## src/rtl/score_pkg.sv

```systemverilog
// Shared types and constants for the Connect Four match scorekeeper.
// Holds the FSM state encoding, the score width and the counter-width helper.
package score_pkg;

  typedef enum logic [1:0] {
    PLAY       = 2'd0,
    HOLD       = 2'd1,
    MATCH_OVER = 2'd2
  } state_t;

  localparam int SCORE_W = 3;

  // The counter is shared by the board hold and the auto-restart interval (4x hold).
  function automatic int cnt_width(input int hold_cycles);
    return $clog2(4 * hold_cycles + 1);
  endfunction

endpackage

```

## src/rtl/edge_pulse.sv

```systemverilog
// One-bit rising-edge detector: registers the previous level and flags low->high.
// The previous-level flop updates every cycle regardless of what the consumer is doing.
module edge_pulse (
  input  logic clk,
  input  logic rst,
  input  logic level,
  output logic rise
);

  logic prev;

  always_ff @(posedge clk or posedge rst) begin
    if (rst) begin
      prev <= 1'b0;
    end else begin
      prev <= level;
    end
  end

  assign rise = level & ~prev;

endmodule

```

## src/rtl/score_keeper.sv

```systemverilog
// Match scorekeeper: turns win levels into saturating green/red scores, holds decided boards,
// and freezes at match end. Define AUTO_NEWMATCH_EN to let MATCH_OVER restart on its own.
//
// Handshake note: there is no valid/ready pair here; newGame is a one-cycle strobe that is
// acted on in the cycle it is sampled, and boardClear is a one-cycle command with no ack.
module score_keeper
  import score_pkg::*;
#(
  parameter int WIN_SCORE   = 5,
  parameter int HOLD_CYCLES = 50_000_000
) (
  input  logic               clk,
  input  logic               RST,
  input  logic               winG,
  input  logic               winR,
  input  logic               newGame,
  output logic [SCORE_W-1:0] scoreG,
  output logic [SCORE_W-1:0] scoreR,
  output logic               roundOver,
  output logic               matchOver,
  output logic               boardClear,
  output state_t             state_dbg
);

  localparam int CNT_W = cnt_width(HOLD_CYCLES);
  localparam logic [CNT_W-1:0]   HOLD_LAST = CNT_W'(HOLD_CYCLES - 1);
  localparam logic [SCORE_W-1:0] WIN_VAL   = SCORE_W'(WIN_SCORE);
  localparam logic [SCORE_W-1:0] SCORE_ONE = SCORE_W'(1);
`ifdef AUTO_NEWMATCH_EN
  localparam logic [CNT_W-1:0]   AUTO_LAST = CNT_W'(4 * HOLD_CYCLES - 1);
`endif

  state_t             state;
  state_t             next_state;
  logic [CNT_W-1:0]   cnt;
  logic [CNT_W-1:0]   next_cnt;
  logic [SCORE_W-1:0] next_score_g;
  logic [SCORE_W-1:0] next_score_r;
  logic [SCORE_W-1:0] inc_g;
  logic [SCORE_W-1:0] inc_r;
  logic               next_clear;
  logic               rise_g;
  logic               rise_r;

  edge_pulse u_edge_g (
    .clk   (clk),
    .rst   (RST),
    .level (winG),
    .rise  (rise_g)
  );

  edge_pulse u_edge_r (
    .clk   (clk),
    .rst   (RST),
    .level (winR),
    .rise  (rise_r)
  );

  assign inc_g     = scoreG + SCORE_ONE;
  assign inc_r     = scoreR + SCORE_ONE;
  assign state_dbg = state;

  always_comb begin
    next_state   = state;
    next_cnt     = cnt;
    next_score_g = scoreG;
    next_score_r = scoreR;
    next_clear   = 1'b0;
    if (newGame) begin
      // Restart outranks every other event this cycle, including a fresh win or terminal count.
      next_state   = PLAY;
      next_cnt     = '0;
      next_score_g = '0;
      next_score_r = '0;
      next_clear   = 1'b1;
    end else begin
      case (state)
        PLAY: begin
          next_cnt = '0;
          if (rise_g && rise_r) begin
            next_state = HOLD;
          end else if (rise_g) begin
            next_score_g = inc_g;
            next_state   = (inc_g == WIN_VAL) ? MATCH_OVER : HOLD;
          end else if (rise_r) begin
            next_score_r = inc_r;
            next_state   = (inc_r == WIN_VAL) ? MATCH_OVER : HOLD;
          end
        end
        HOLD: begin
          if (cnt == HOLD_LAST) begin
            next_cnt   = '0;
            next_clear = 1'b1;
            next_state = PLAY;
          end else begin
            next_cnt = cnt + CNT_W'(1);
          end
        end
        MATCH_OVER: begin
`ifdef AUTO_NEWMATCH_EN
          if (cnt == AUTO_LAST) begin
            next_state   = PLAY;
            next_cnt     = '0;
            next_score_g = '0;
            next_score_r = '0;
            next_clear   = 1'b1;
          end else begin
            next_cnt = cnt + CNT_W'(1);
          end
`else
          next_cnt = '0;
`endif
        end
        default: begin
          next_state = PLAY;
          next_cnt   = '0;
        end
      endcase
    end
  end

  // Status flags are registered from the next state so they line up with the state register.
  always_ff @(posedge clk or posedge RST) begin
    if (RST) begin
      state      <= PLAY;
      cnt        <= '0;
      scoreG     <= '0;
      scoreR     <= '0;
      roundOver  <= 1'b0;
      matchOver  <= 1'b0;
      boardClear <= 1'b0;
    end else begin
      state      <= next_state;
      cnt        <= next_cnt;
      scoreG     <= next_score_g;
      scoreR     <= next_score_r;
      roundOver  <= (next_state == HOLD);
      matchOver  <= (next_state == MATCH_OVER);
      boardClear <= next_clear;
    end
  end

endmodule

```

## config.mk

```make
export PLATFORM = ihp-sg13g2
export DESIGN_NAME = score_keeper
export DESIGN_NICKNAME = d
export VERILOG_FILES = /design/src/rtl/score_pkg.sv /design/src/rtl/edge_pulse.sv /design/src/rtl/score_keeper.sv
export SDC_FILE = /design/constraint.sdc
export NUM_CORES = 1
export LEC_CHECK = 0
export BUFFER_PORTS_ARGS = -buffer_cell sg13g2_buf_2
export CORE_UTILIZATION = 50
export CTS_CLUSTER_DIAMETER = 120
export DETAILED_ROUTE_END_ITERATION = 16
export GPL_TIMING_DRIVEN = 0
export HOLD_SLACK_MARGIN = 0.05
export PLACE_DENSITY = 0.7
export SKIP_LAST_GASP = 1
export SYNTH_ARGS = -nofsm -noshare
export SYNTH_HDL_FRONTEND = slang
export SYNTH_SLANG_ARGS = --single-unit
```

## constraint.sdc

```tcl
create_clock -name clk -period 1.8 [get_ports clk]
set_clock_uncertainty 0.2 [all_clocks]
set_input_delay 0.09 -clock clk [delete_from_list [all_inputs] [get_ports clk]]
set_output_delay 0.09 -clock clk [all_outputs]
set_load 0.05 [all_outputs]
```

==> qor.csv, run 1 <==
metric,value,unit
number of well taps,0,
status,"finished, final reports clean",
post-synthesis sequential area ratio,49.4,%
Total Wirelength,6.71,mm
Max Cap Violations,0,
CP startpoint kind,flip-flop,
max-fanout violation count,0,
Setup WS pre-CTS,-14.1,ps
Rows,22,
WL Metal2,3.58,mm
# nets final,275,
minimum clock period,1680,ps
DR WL Metal3,3.01,mm
CP Class,reg -> reg,
syn_area_per_cell,17.3,µm²
Clock Tree Buf Depth,2,
post-route antenna net violation count,0,
Initial Utilization,53.2,%
setup violators final,0,
Hold Path Origin,cnt[23],
CP Capture Type,flip-flop,
syn nets,229,
slowest CP cell,dfrbpq_1,
insertion delay to the later sink of the worst-skew pair,230,ps
Final Cycle Share,93.4,%
total CTS buffers,9,
"Cell Area, Synth",3860,µm²
synth unique cells,31,
Min-Delay Endpoint,cnt[23],
RR Startpoint,cnt[13],
Slew Limit Fails,0,
design area,4320,µm²
global-route wire length before repair,11.3,mm
core box area,7260,µm²
DR vias/cell,6.73,
initial antenna violation count,0,
hold-critical path depth,2,
largest net degree at the start of global routing,9,
via count,1810,
Layout area overhead,11.8,%
CTS Root Cell,buf_4,
Total Routing Usage GR,6.53,%
DRC viols,0,
Most common cell on crit path,buf_1,
P_leak,201,nW
Tightest Hold Check Type,reg -> reg,
worst stage delay on the critical path,220,ps
setup ws final,118,ps
critical-path maximum fanout,8,
fmax,0.595,GHz
total congestion overflow,0,
yosys warns,1,
Post-DP Area,4120,µm²
die area,15100,µm²
Fin. Hold Viols,0,
Worst Tran Pin Value,283,ps
cells after synthesis,224,
DR pass1 iterations,4,
required time worst endpoint,1690,ps
Yosys reg bits,39,
gpl congestion,0.457,
CP cell instances,"and3_1, buf_4, buf_1, nand3_1, nor3_2, buf_1, a221oi_1",
relative slew slack,88.7,%
width of the die,123,µm
Routed wire per std cell,25.0,µm
cell area power density,385,nW/µm²
RSZ-0062 raised after global routing,no,
peak supply drop,2.48,mV
clock sink total,39,
Total Power,1.67,mW
Reg2Reg Depth,7,
Die Ht,123,µm
CP Data Arrival Time,1570,ps
I/O pin cnt,16,
Ant. Diodes,0,
worst r2r dst,cnt[22],
dpl hpwl,5.10,mm
H-tree depth,3,
Metal4 WL,129,µm
number of global-route vias before repair,1891,
initial drt markers,101,
Worst-path clk slew,40,ps
ratio of cells with drive above 1 in the final layout,15.2,%
port bufs,14,
r2r setup slk,120,ps
CTS tree,built,
Most used DFF post-synth,dfrbpq_1,
setup total negative slack,0,ps
cell type report:
cell class | count | area (µm²)
buffer | 13 | 160
clock buffer | 9 | 131
fill | 395 | 2940
multi-input combinational | 161 | 1750
inverter | 11 | 59.9
sequential | 39 | 1910
timing repair buffer | 35 | 308
clock inverter | 1 | 5.44
synthesized netlist by cell type (2+ instances only):
cell | instances | area share, %
nor2_1 | 24 | 4.5
xnor2_1 | 6 | 2.3
nand3_1 | 9 | 2.1
or2_1 | 2 | 0.47
nor2b_1 | 4 | 0.94
or3_1 | 12 | 3.9
and4_1 | 2 | 0.75
mux2_1 | 4 | 1.9
and2_1 | 8 | 1.9
nand2b_1 | 3 | 0.70
buf_4 | 4 | 1.5
inv_1 | 11 | 1.5
nand2_1 | 8 | 1.5
nor3_1 | 4 | 0.94
and3_1 | 3 | 0.99
or3_2 | 2 | 0.75
and4_2 | 3 | 1.3
buf_1 | 5 | 0.94
o21ai_1 | 16 | 3.8
nand4_1 | 19 | 5.4
buf_2 | 2 | 0.47
buf_8 | 2 | 1.2
nor4_1 | 4 | 1.1
a221oi_1 | 10 | 3.8
xor2_1 | 8 | 3.0
a21oi_1 | 6 | 1.4
dfrbpq_1 | 39 | 49
worst max-delay path by stage:
stage,from,to,slack (ps),cells past startpoint
finish,cnt[13],cnt[22],120,7
floorplan,cnt[7],cnt[24],460,5
detailed placement,cnt[0],boardClear,-10,6
global route,cnt[13],cnt[22],0.9,7
CTS,newGame,cnt[9],70,10
global placement,cnt[0],boardClear,150,5
power breakdown:
part	internal, mW	switching, mW
Combinational	0.0327	0.0617
Clock	0.185	0.196
Sequential	1.18	0.00752
sequential cells by signal, summed over array words and instances (netlist names):
| name | flops |
|---|---|
| boardClear | 1 |
| cnt | 28 |
| matchOver | 1 |
| roundOver | 1 |
| scoreG | 3 |
| scoreR | 3 |
| u_edge_g.prev | 1 |
| u_edge_r.prev | 1 |
critical path, delay by kind of cell (launching register included):
kind	cells	cell delay, ps
DFF	1	220
and+or+nand+nor	3	510
AOI/OAI and AO/OA	1	130
buffers and inverters	3	470
per-layer routing:
layer	share of wire, %	track usage (%)	vias to the layer above
Metal4	1.9	0	0
Metal2	53	16.6	846
Metal3	45	10.3	32
Metal1	-	-	932
Metal5	0	0	-
what timing repair did:
| item | in CTS | in global routing |
|---|---|---|
| hold endpoints to repair | 10 | 0 |
| setup buffers | 0 | 0 |
| gates resized for setup | 1 | 1 |
| hold buffers | 3 | 0 |
| pin swaps | 0 | 0 |
| setup endpoints to repair | 1 | 8 |
| gates cloned | 0 | 0 |
cell families (layout without fill, tap and decap cells):
logic type      Yosys count  after routing  synth area share, %
compound gates           33             33                 9.25
mux                       4              4                 1.88
xor+xnor                 14             14                 5.26
flops                    39             39                 49.4
buf+inv                  24             69                 5.68
simple gates            110            110                 28.5
cells in the final DEF, fill, tap and decap left out, types with 4 or more instances in the layout:
cell and n:
nand3_1 9, buf_1 22, nand4_1 19, xnor2_1 6
buf_4 13, buf_2 17, and2_1 8, nand2_1 8
o21ai_1 16, nor3_1 4, or3_1 12, dfrbpq_1 39
xor2_1 8, inv_1 12, a21oi_1 6, a221oi_1 10
nor2b_1 4, nor2_1 24, mux2_1 4
stage by stage:
step | std cells | hold slack [ps] | utilization (%)
3_5_place_dp | 256 | -4.77 | 56.7
6_report | 269 | 125 | 59.5
5_1_grt | 269 | 128 | 59.5
2_1_floorplan | 224 | -77.8 | -
4_1_cts | 269 | 127 | 59.4
3_3_place_gp | 238 | -6.28 | 54.9
Power figures use the tool's default switching activity.
==> inputs of run 2 (changes only) <==
--- a/config.mk
+++ b/config.mk
@@ -6,12 +6,12 @@
 export NUM_CORES = 1
 export LEC_CHECK = 0
 export BUFFER_PORTS_ARGS = -buffer_cell sg13g2_buf_2
-export CORE_UTILIZATION = 50
+export CORE_UTILIZATION = 58
 export CTS_CLUSTER_DIAMETER = 120
 export DETAILED_ROUTE_END_ITERATION = 16
 export GPL_TIMING_DRIVEN = 0
 export HOLD_SLACK_MARGIN = 0.05
-export PLACE_DENSITY = 0.7
+export PLACE_DENSITY = 0.8
 export SKIP_LAST_GASP = 1
 export SYNTH_ARGS = -nofsm -noshare
 export SYNTH_HDL_FRONTEND = slang
==> qor.csv, run 2 (synthesis gave the netlist of run 1 again) <==
metric,value,unit,change
most frequent cells in the layout,"39 x dfrbpq_1, 24 x nor2_1, 22 x buf_1",,unchanged
P_leak,152,nW,was 201 nW
clock sink total,39,,unchanged
dpl hpwl,4.96,mm,was 5.10 mm
Rows,21,,was 22
CP cell instances,"and4_2, nand4_1, buf_4, buf_1, or3_1, a221oi_1",,"was and3_1, buf_4, buf_1, nand3_1, nor3_2, buf_1, a221oi_1"
CP Class,reg -> reg,,unchanged
status,"finished, final reports clean",,unchanged
required time worst endpoint,1680,ps,was 1690 ps
# fillers,322,,was 395
Die Ht,117,µm,was 123 µm
ratio of cells with drive above 1 in the final layout,15.2,%,unchanged
port bufs,14,,unchanged
DR vias/cell,6.79,,was 6.73
CP Capture Type,flip-flop,,unchanged
switching power,0.262,mW,was 0.266 mW
initial drt markers,137,,was 101
CP Data Arrival Time,1570,ps,about the same
largest net degree at the start of global routing,9,,unchanged
Largest Register,cnt,,unchanged
switch share,15.8,%,was 16.0%
total CTS buffers,9,,unchanged
Ant. Diodes,0,,unchanged
RSZ-0062 raised after global routing,no,,unchanged
worst stage delay on the critical path,250,ps,was 220 ps
WL Metal2,3.66,mm,was 3.58 mm
Post-DP Area,4120,µm²,unchanged
Clock Tree Buf Depth,2,,unchanged
Max Cap Violations,0,,unchanged
Reg power frac,71.6,%,was 71.4%
Util after Layout,67.1,%,was 59.5%
Total Routing Usage GR,7.15,%,was 6.53%
Metal4 WL,139,µm,was 129 µm
Initial Utilization,60.0,%,was 53.2%
max reg flops,28,,unchanged
setup total negative slack,0,ps,unchanged
DR pass1 iterations,4,,unchanged
global-route wire length before repair,10.9,mm,was 11.3 mm
Slew Limit Fails,0,,unchanged
insertion delay to the later sink of the worst-skew pair,230,ps,about the same
max-fanout violation count,0,,unchanged
width of the die,117,µm,was 123 µm
design area,4320,µm²,unchanged
Setup WS pre-CTS,73.8,ps,was -14.1 ps
number of global-route vias before repair,1802,,"was 1,891"
leading registers by flop count,"cnt x28, scoreG x3, scoreR x3",,unchanged
core box area,6440,µm²,was 7260 µm²
CTS tree,built,,unchanged
combinational power share,5.7,%,about the same
Clk pwr share,22.8,%,was 22.9%
die area,13600,µm²,"was 15,100 µm²"
cell area power density,385,nW/µm²,about the same
Total Wirelength,6.65,mm,was 6.71 mm
critical-path maximum fanout,8,,unchanged
fmax,0.593,GHz,was 0.595 GHz
final hold slack,126,ps,was 125 ps
I/O pin cnt,16,,unchanged
H-tree depth,3,,unchanged
Tightest Hold Check Type,reg -> reg,,unchanged
CP startpoint kind,flip-flop,,unchanged
via count,1826,,"was 1,810"
DR WL Metal3,2.83,mm,was 3.01 mm
number of well taps,0,,unchanged
Placed Cells,256,,unchanged
Fin. Hold Viols,0,,unchanged
total congestion overflow,0,,unchanged
internal power,1.40,mW,about the same
peak supply drop,2.04,mV,was 2.48 mV
initial antenna violation count,0,,unchanged
Worst Tran Pin Value,262,ps,was 283 ps
Multi-input gate area,1750,µm²,unchanged
setup ws final,114,ps,was 118 ps
setup violators final,0,,unchanged
Routed wire per std cell,24.7,µm,was 25.0 µm
gpl congestion,0.442,,was 0.457
minimum clock period,1690,ps,was 1680 ps
slowest CP cell,nand4_1,,was dfrbpq_1
Total Power,1.66,mW,was 1.67 mW
Layout area overhead,11.8,%,unchanged
relative slew slack,89.5,%,was 88.7%
# nets final,275,,unchanged
"commonest non-fill, non-tap cell in the layout",dfrbpq_1,,unchanged
final non-filler cell total,269,,unchanged
flip-flop and latch area,1910,µm²,unchanged
post-route antenna net violation count,0,,unchanged
Worst-path clk slew,40,ps,about the same
Final Cycle Share,93.6,%,was 93.4%
DRC viols,0,,unchanged
setup bufs post-CTS,0,,unchanged
CTS Root Cell,buf_4,,unchanged
[run 2: cell counts in the layout (fill, tap and decap cells not counted)]
Identical to the previous run, type by type.
[run 2: final timing paths]
path                       startpoint         to  slack [ps]  cells after the start
max reg2reg                    cnt[7]    cnt[23]         110                      6
min reg2reg                   cnt[19]    cnt[19]         130                      2
max in group asynchronous         RST    cnt[20]         930                      4
max                            cnt[7]    cnt[23]         110                      6
min in group asynchronous         RST  scoreG[1]         140                      4
min                           cnt[19]    cnt[19]         130                      2
[run 2: layout make-up]
class                           count  share of cell area, %
Sequential cell                    39                   44.2
Multi-Input combinational cell    161                   40.4
Timing Repair Buffer               35                   7.14
Buffer                             13                   3.70
Clock buffer                        9                   3.02
Inverter                           11                   1.39
Clock inverter                      1                  0.126
[run 2: repair_timing]
action / in CTS / in global routing
setup endpoints to repair: 0 / 9
hold buffers: 3 / 0
resized for setup: 0 / 2
hold endpoints to repair: 10 / 0
[run 2: power groups by stage]
stage / clock, mW / sequential (mW) / combinational [mW]
after floorplan: 0 / 1.22 / 0.0472
after global placement: 0 / 1.20 / 0.0820
after detailed placement: 0 / 1.20 / 0.0902
after CTS: 0.389 / 1.19 / 0.0946
after global routing: 0.423 / 1.19 / 0.104
final: 0.378 / 1.19 / 0.0941
[run 2: worst max-delay path: cells and delay by family, from the launching register on]
family | cells | cell delay, ps
AO/OA/AOI/OAI | 1 | 130
buffers and inverters | 2 | 290
flip-flops | 1 | 240
AND/OR/NAND/NOR | 3 | 670
[run 2: layer usage]
layer | vias to the layer above | track usage [%] | part of all wire (%)
Metal5 | - | 0 | 0.36
Metal4 | 3 | 0 | 2.1
Metal3 | 34 | 10.4 | 43
Metal2 | 862 | 19.5 | 55
Metal1 | 927 | - | -
==> inputs of run 3 (changes only) <==
--- a/config.mk
+++ b/config.mk
@@ -11,7 +11,7 @@
 export DETAILED_ROUTE_END_ITERATION = 16
 export GPL_TIMING_DRIVEN = 0
 export HOLD_SLACK_MARGIN = 0.05
-export PLACE_DENSITY = 0.8
+export PLACE_DENSITY = 0.88
 export SKIP_LAST_GASP = 1
 export SYNTH_ARGS = -nofsm -noshare
 export SYNTH_HDL_FRONTEND = slang
==> qor.csv, run 3 (synthesis gave the netlist of run 1 again) <==
metric,value,unit,change
switching power,0.257,mW,was 0.262 mW
largest net degree at the start of global routing,9,,unchanged
max-fanout violation count,0,,unchanged
Clock Tree Buf Depth,2,,unchanged
Initial Utilization,60.0,%,unchanged
clock sink total,39,,unchanged
Hold Path Origin,cnt[0],,was cnt[19]
number of well taps,0,,unchanged
Layout area overhead,13.4,%,was 11.8%
H-tree depth,3,,unchanged
hold-critical path depth,1,,was 2
Clk pwr share,22.3,%,was 22.8%
CP Capture Type,flip-flop,,unchanged
Routed wire per std cell,24.7,µm,about the same
combinational power share,5.9,%,was 5.7%
Worst-path clk slew,40,ps,about the same
initial antenna violation count,0,,unchanged
gpl congestion,0.448,,was 0.442
Die Ht,117,µm,unchanged
DR pass1 iterations,4,,unchanged
Most common cell on crit path,buf_1,,
number of global-route vias before repair,1844,,"was 1,802"
I/O pin cnt,16,,unchanged
ratio of cells with drive above 1 in the final layout,15.6,%,was 15.2%
initial drt markers,174,,was 137
CP Class,in -> reg,,was reg -> reg
minimum clock period,1690,ps,about the same
worst stage delay on the critical path,340,ps,was 250 ps
worst r2r dst,cnt[15],,was cnt[23]
Fin. Hold Viols,0,,unchanged
Worst Tran Pin Value,239,ps,was 262 ps
# nets final,282,,was 275
DRC viols,0,,unchanged
critical path's top delay family,buffers and inverters,,was simple AND/OR/NAND/NOR gates
total congestion overflow,0,,unchanged
die area,13600,µm²,unchanged
Total Power,1.66,mW,about the same
CTS tree,built,,unchanged
Ant. Diodes,0,,unchanged
status,"finished, final reports clean",,unchanged
"commonest non-fill, non-tap cell in the layout",dfrbpq_1,,unchanged
fmax,0.593,GHz,about the same
DR WL Metal3,2.72,mm,was 2.83 mm
Tightest Hold Check Type,reg -> reg,,unchanged
Slew Limit Fails,0,,unchanged
RSZ-0062 raised after global routing,no,,unchanged
Metal4 WL,269,µm,was 139 µm
width of the die,117,µm,unchanged
slowest CP cell,dlygate4sd3_1,,was nand4_1
Rows,21,,unchanged
r2r setup slk,160,ps,was 110 ps
Total Routing Usage GR,7.49,%,was 7.15%
WL Metal2,3.84,mm,was 3.66 mm
insertion delay to the later sink of the worst-skew pair,230,ps,about the same
leading registers by flop count,"cnt x28, scoreG x3, scoreR x3",,unchanged
Reg2Reg Depth,6,,unchanged
critical-path maximum fanout,8,,unchanged
Largest Register,cnt,,unchanged
Total Wirelength,6.83,mm,was 6.65 mm
Final Cycle Share,93.6,%,about the same
post-route antenna net violation count,0,,unchanged
Max Cap Violations,0,,unchanged
port bufs,14,,unchanged
most frequent cells in the layout,"39 x dfrbpq_1, 26 x buf_1, 24 x nor2_1",,"was 39 x dfrbpq_1, 24 x nor2_1, 22 x buf_1"
dpl hpwl,5.08,mm,was 4.96 mm
setup total negative slack,0,ps,unchanged
CP cell instances,"dlygate4sd3_1, buf_1, buf_1, or2_1, buf_2, buf_1, buf_2, buf_1, buf_1, nor2_1",,"was and4_2, nand4_1, buf_4, buf_1, or3_1, a221oi_1"
relative slew slack,90.5,%,was 89.5%
global-route wire length before repair,11.5,mm,was 10.9 mm
CP startpoint kind,primary input,,was flip-flop
cell area power density,378,nW/µm²,was 385 nW/µm²
core box area,6440,µm²,unchanged
Min-Delay Endpoint,cnt[0],,was cnt[19]
internal power,1.40,mW,about the same
CTS Root Cell,buf_4,,unchanged
max reg flops,28,,unchanged
via count,1848,,"was 1,826"
RR Startpoint,cnt[0],,was cnt[7]
DR vias/cell,6.70,,was 6.79
switch share,15.5,%,was 15.8%
CP Data Arrival Time,1590,ps,was 1570 ps
Reg power frac,71.8,%,was 71.6%
P_leak,153,nW,was 152 nW
worst path bufs/invs,8,,was 2
total CTS buffers,9,,unchanged
required time worst endpoint,1710,ps,was 1680 ps
peak supply drop,1.97,mV,was 2.04 mV
setup violators final,0,,unchanged
==> run 3: changes by cell type in the layout (fill, tap and decap cells not counted) <==
| cell | delta |
|---|---|
| buf_2 | +2 |
| dlygate4sd3_1 | +1 |
| buf_1 | +4 |
==> run 3: worst max-delay path by stage <==
stage                       start          to  slack, ps  cells after the start
final                     newGame      cnt[8]        110                     10
after global routing      cnt[13]     cnt[21]          9                      7
after CTS                  cnt[0]  boardClear         50                      6
after detailed placement   cnt[0]  boardClear         70                      6
after global placement     cnt[0]  boardClear        260                      5
after floorplan            cnt[7]     cnt[24]        460                      5
==> run 3: layer usage <==
layer / vias to the layer above / global-route usage, % / part of all wire [%]
Metal4: 2 / 0 / 3.9
Metal2: 825 / 21.5 / 56
Metal3: 69 / 10.1 / 40
Metal1: 952 / - / -
Metal5: - / 0 / 0.073
==> run 3: final cells by class <==
| class | instances | area (µm²) |
|---|---|---|
| Clock inverter | 1 | 5.44 |
| Fill cell | 304 | 2060 |
| Sequential cell | 39 | 1910 |
| Inverter | 11 | 59.9 |
| Multi-Input combinational cell | 161 | 1750 |
| Clock buffer | 9 | 131 |
| Timing Repair Buffer | 42 | 372 |
| Buffer | 13 | 160 |
==> run 3: power by group through the flow <==
stage / registers, mW / clock network, mW / logic (mW)
final: 1.19 / 0.369 / 0.0980
after global routing: 1.19 / 0.417 / 0.106
after CTS: 1.19 / 0.378 / 0.0966
after detailed placement: 1.20 / 0 / 0.0909
after global placement: 1.20 / 0 / 0.0813
after floorplan: 1.22 / 0 / 0.0472
==> run 3: per-stage QoR <==
| step | area (µm²) | setup slack [ps] | hold WS [ps] | utilization (%) | cells |
|---|---|---|---|---|---|
| global route | 4380 | 9.25 | 122 | 68.1 | 276 |
| detailed placement | 4120 | 71.3 | -6.84 | 64.0 | 256 |
| global placement | 3990 | 256 | -7.08 | 62.0 | 238 |
| finish | 4380 | 114 | 130 | 68.1 | 276 |
| floorplan | 3860 | 461 | -77.8 | - | 224 |
| CTS | 4320 | 54.3 | 127 | 67.1 | 270 |
==> run 3: what timing repair did <==
| action | 4_1_cts | 5_1_grt |
|---|---|---|
| hold buffers | 4 | 0 |
| endpoints found under the setup margin | 0 | 13 |
| setup buffers | 0 | 6 |
| resized for setup | 0 | 2 |
| hold endpoints to repair | 11 | 0 |
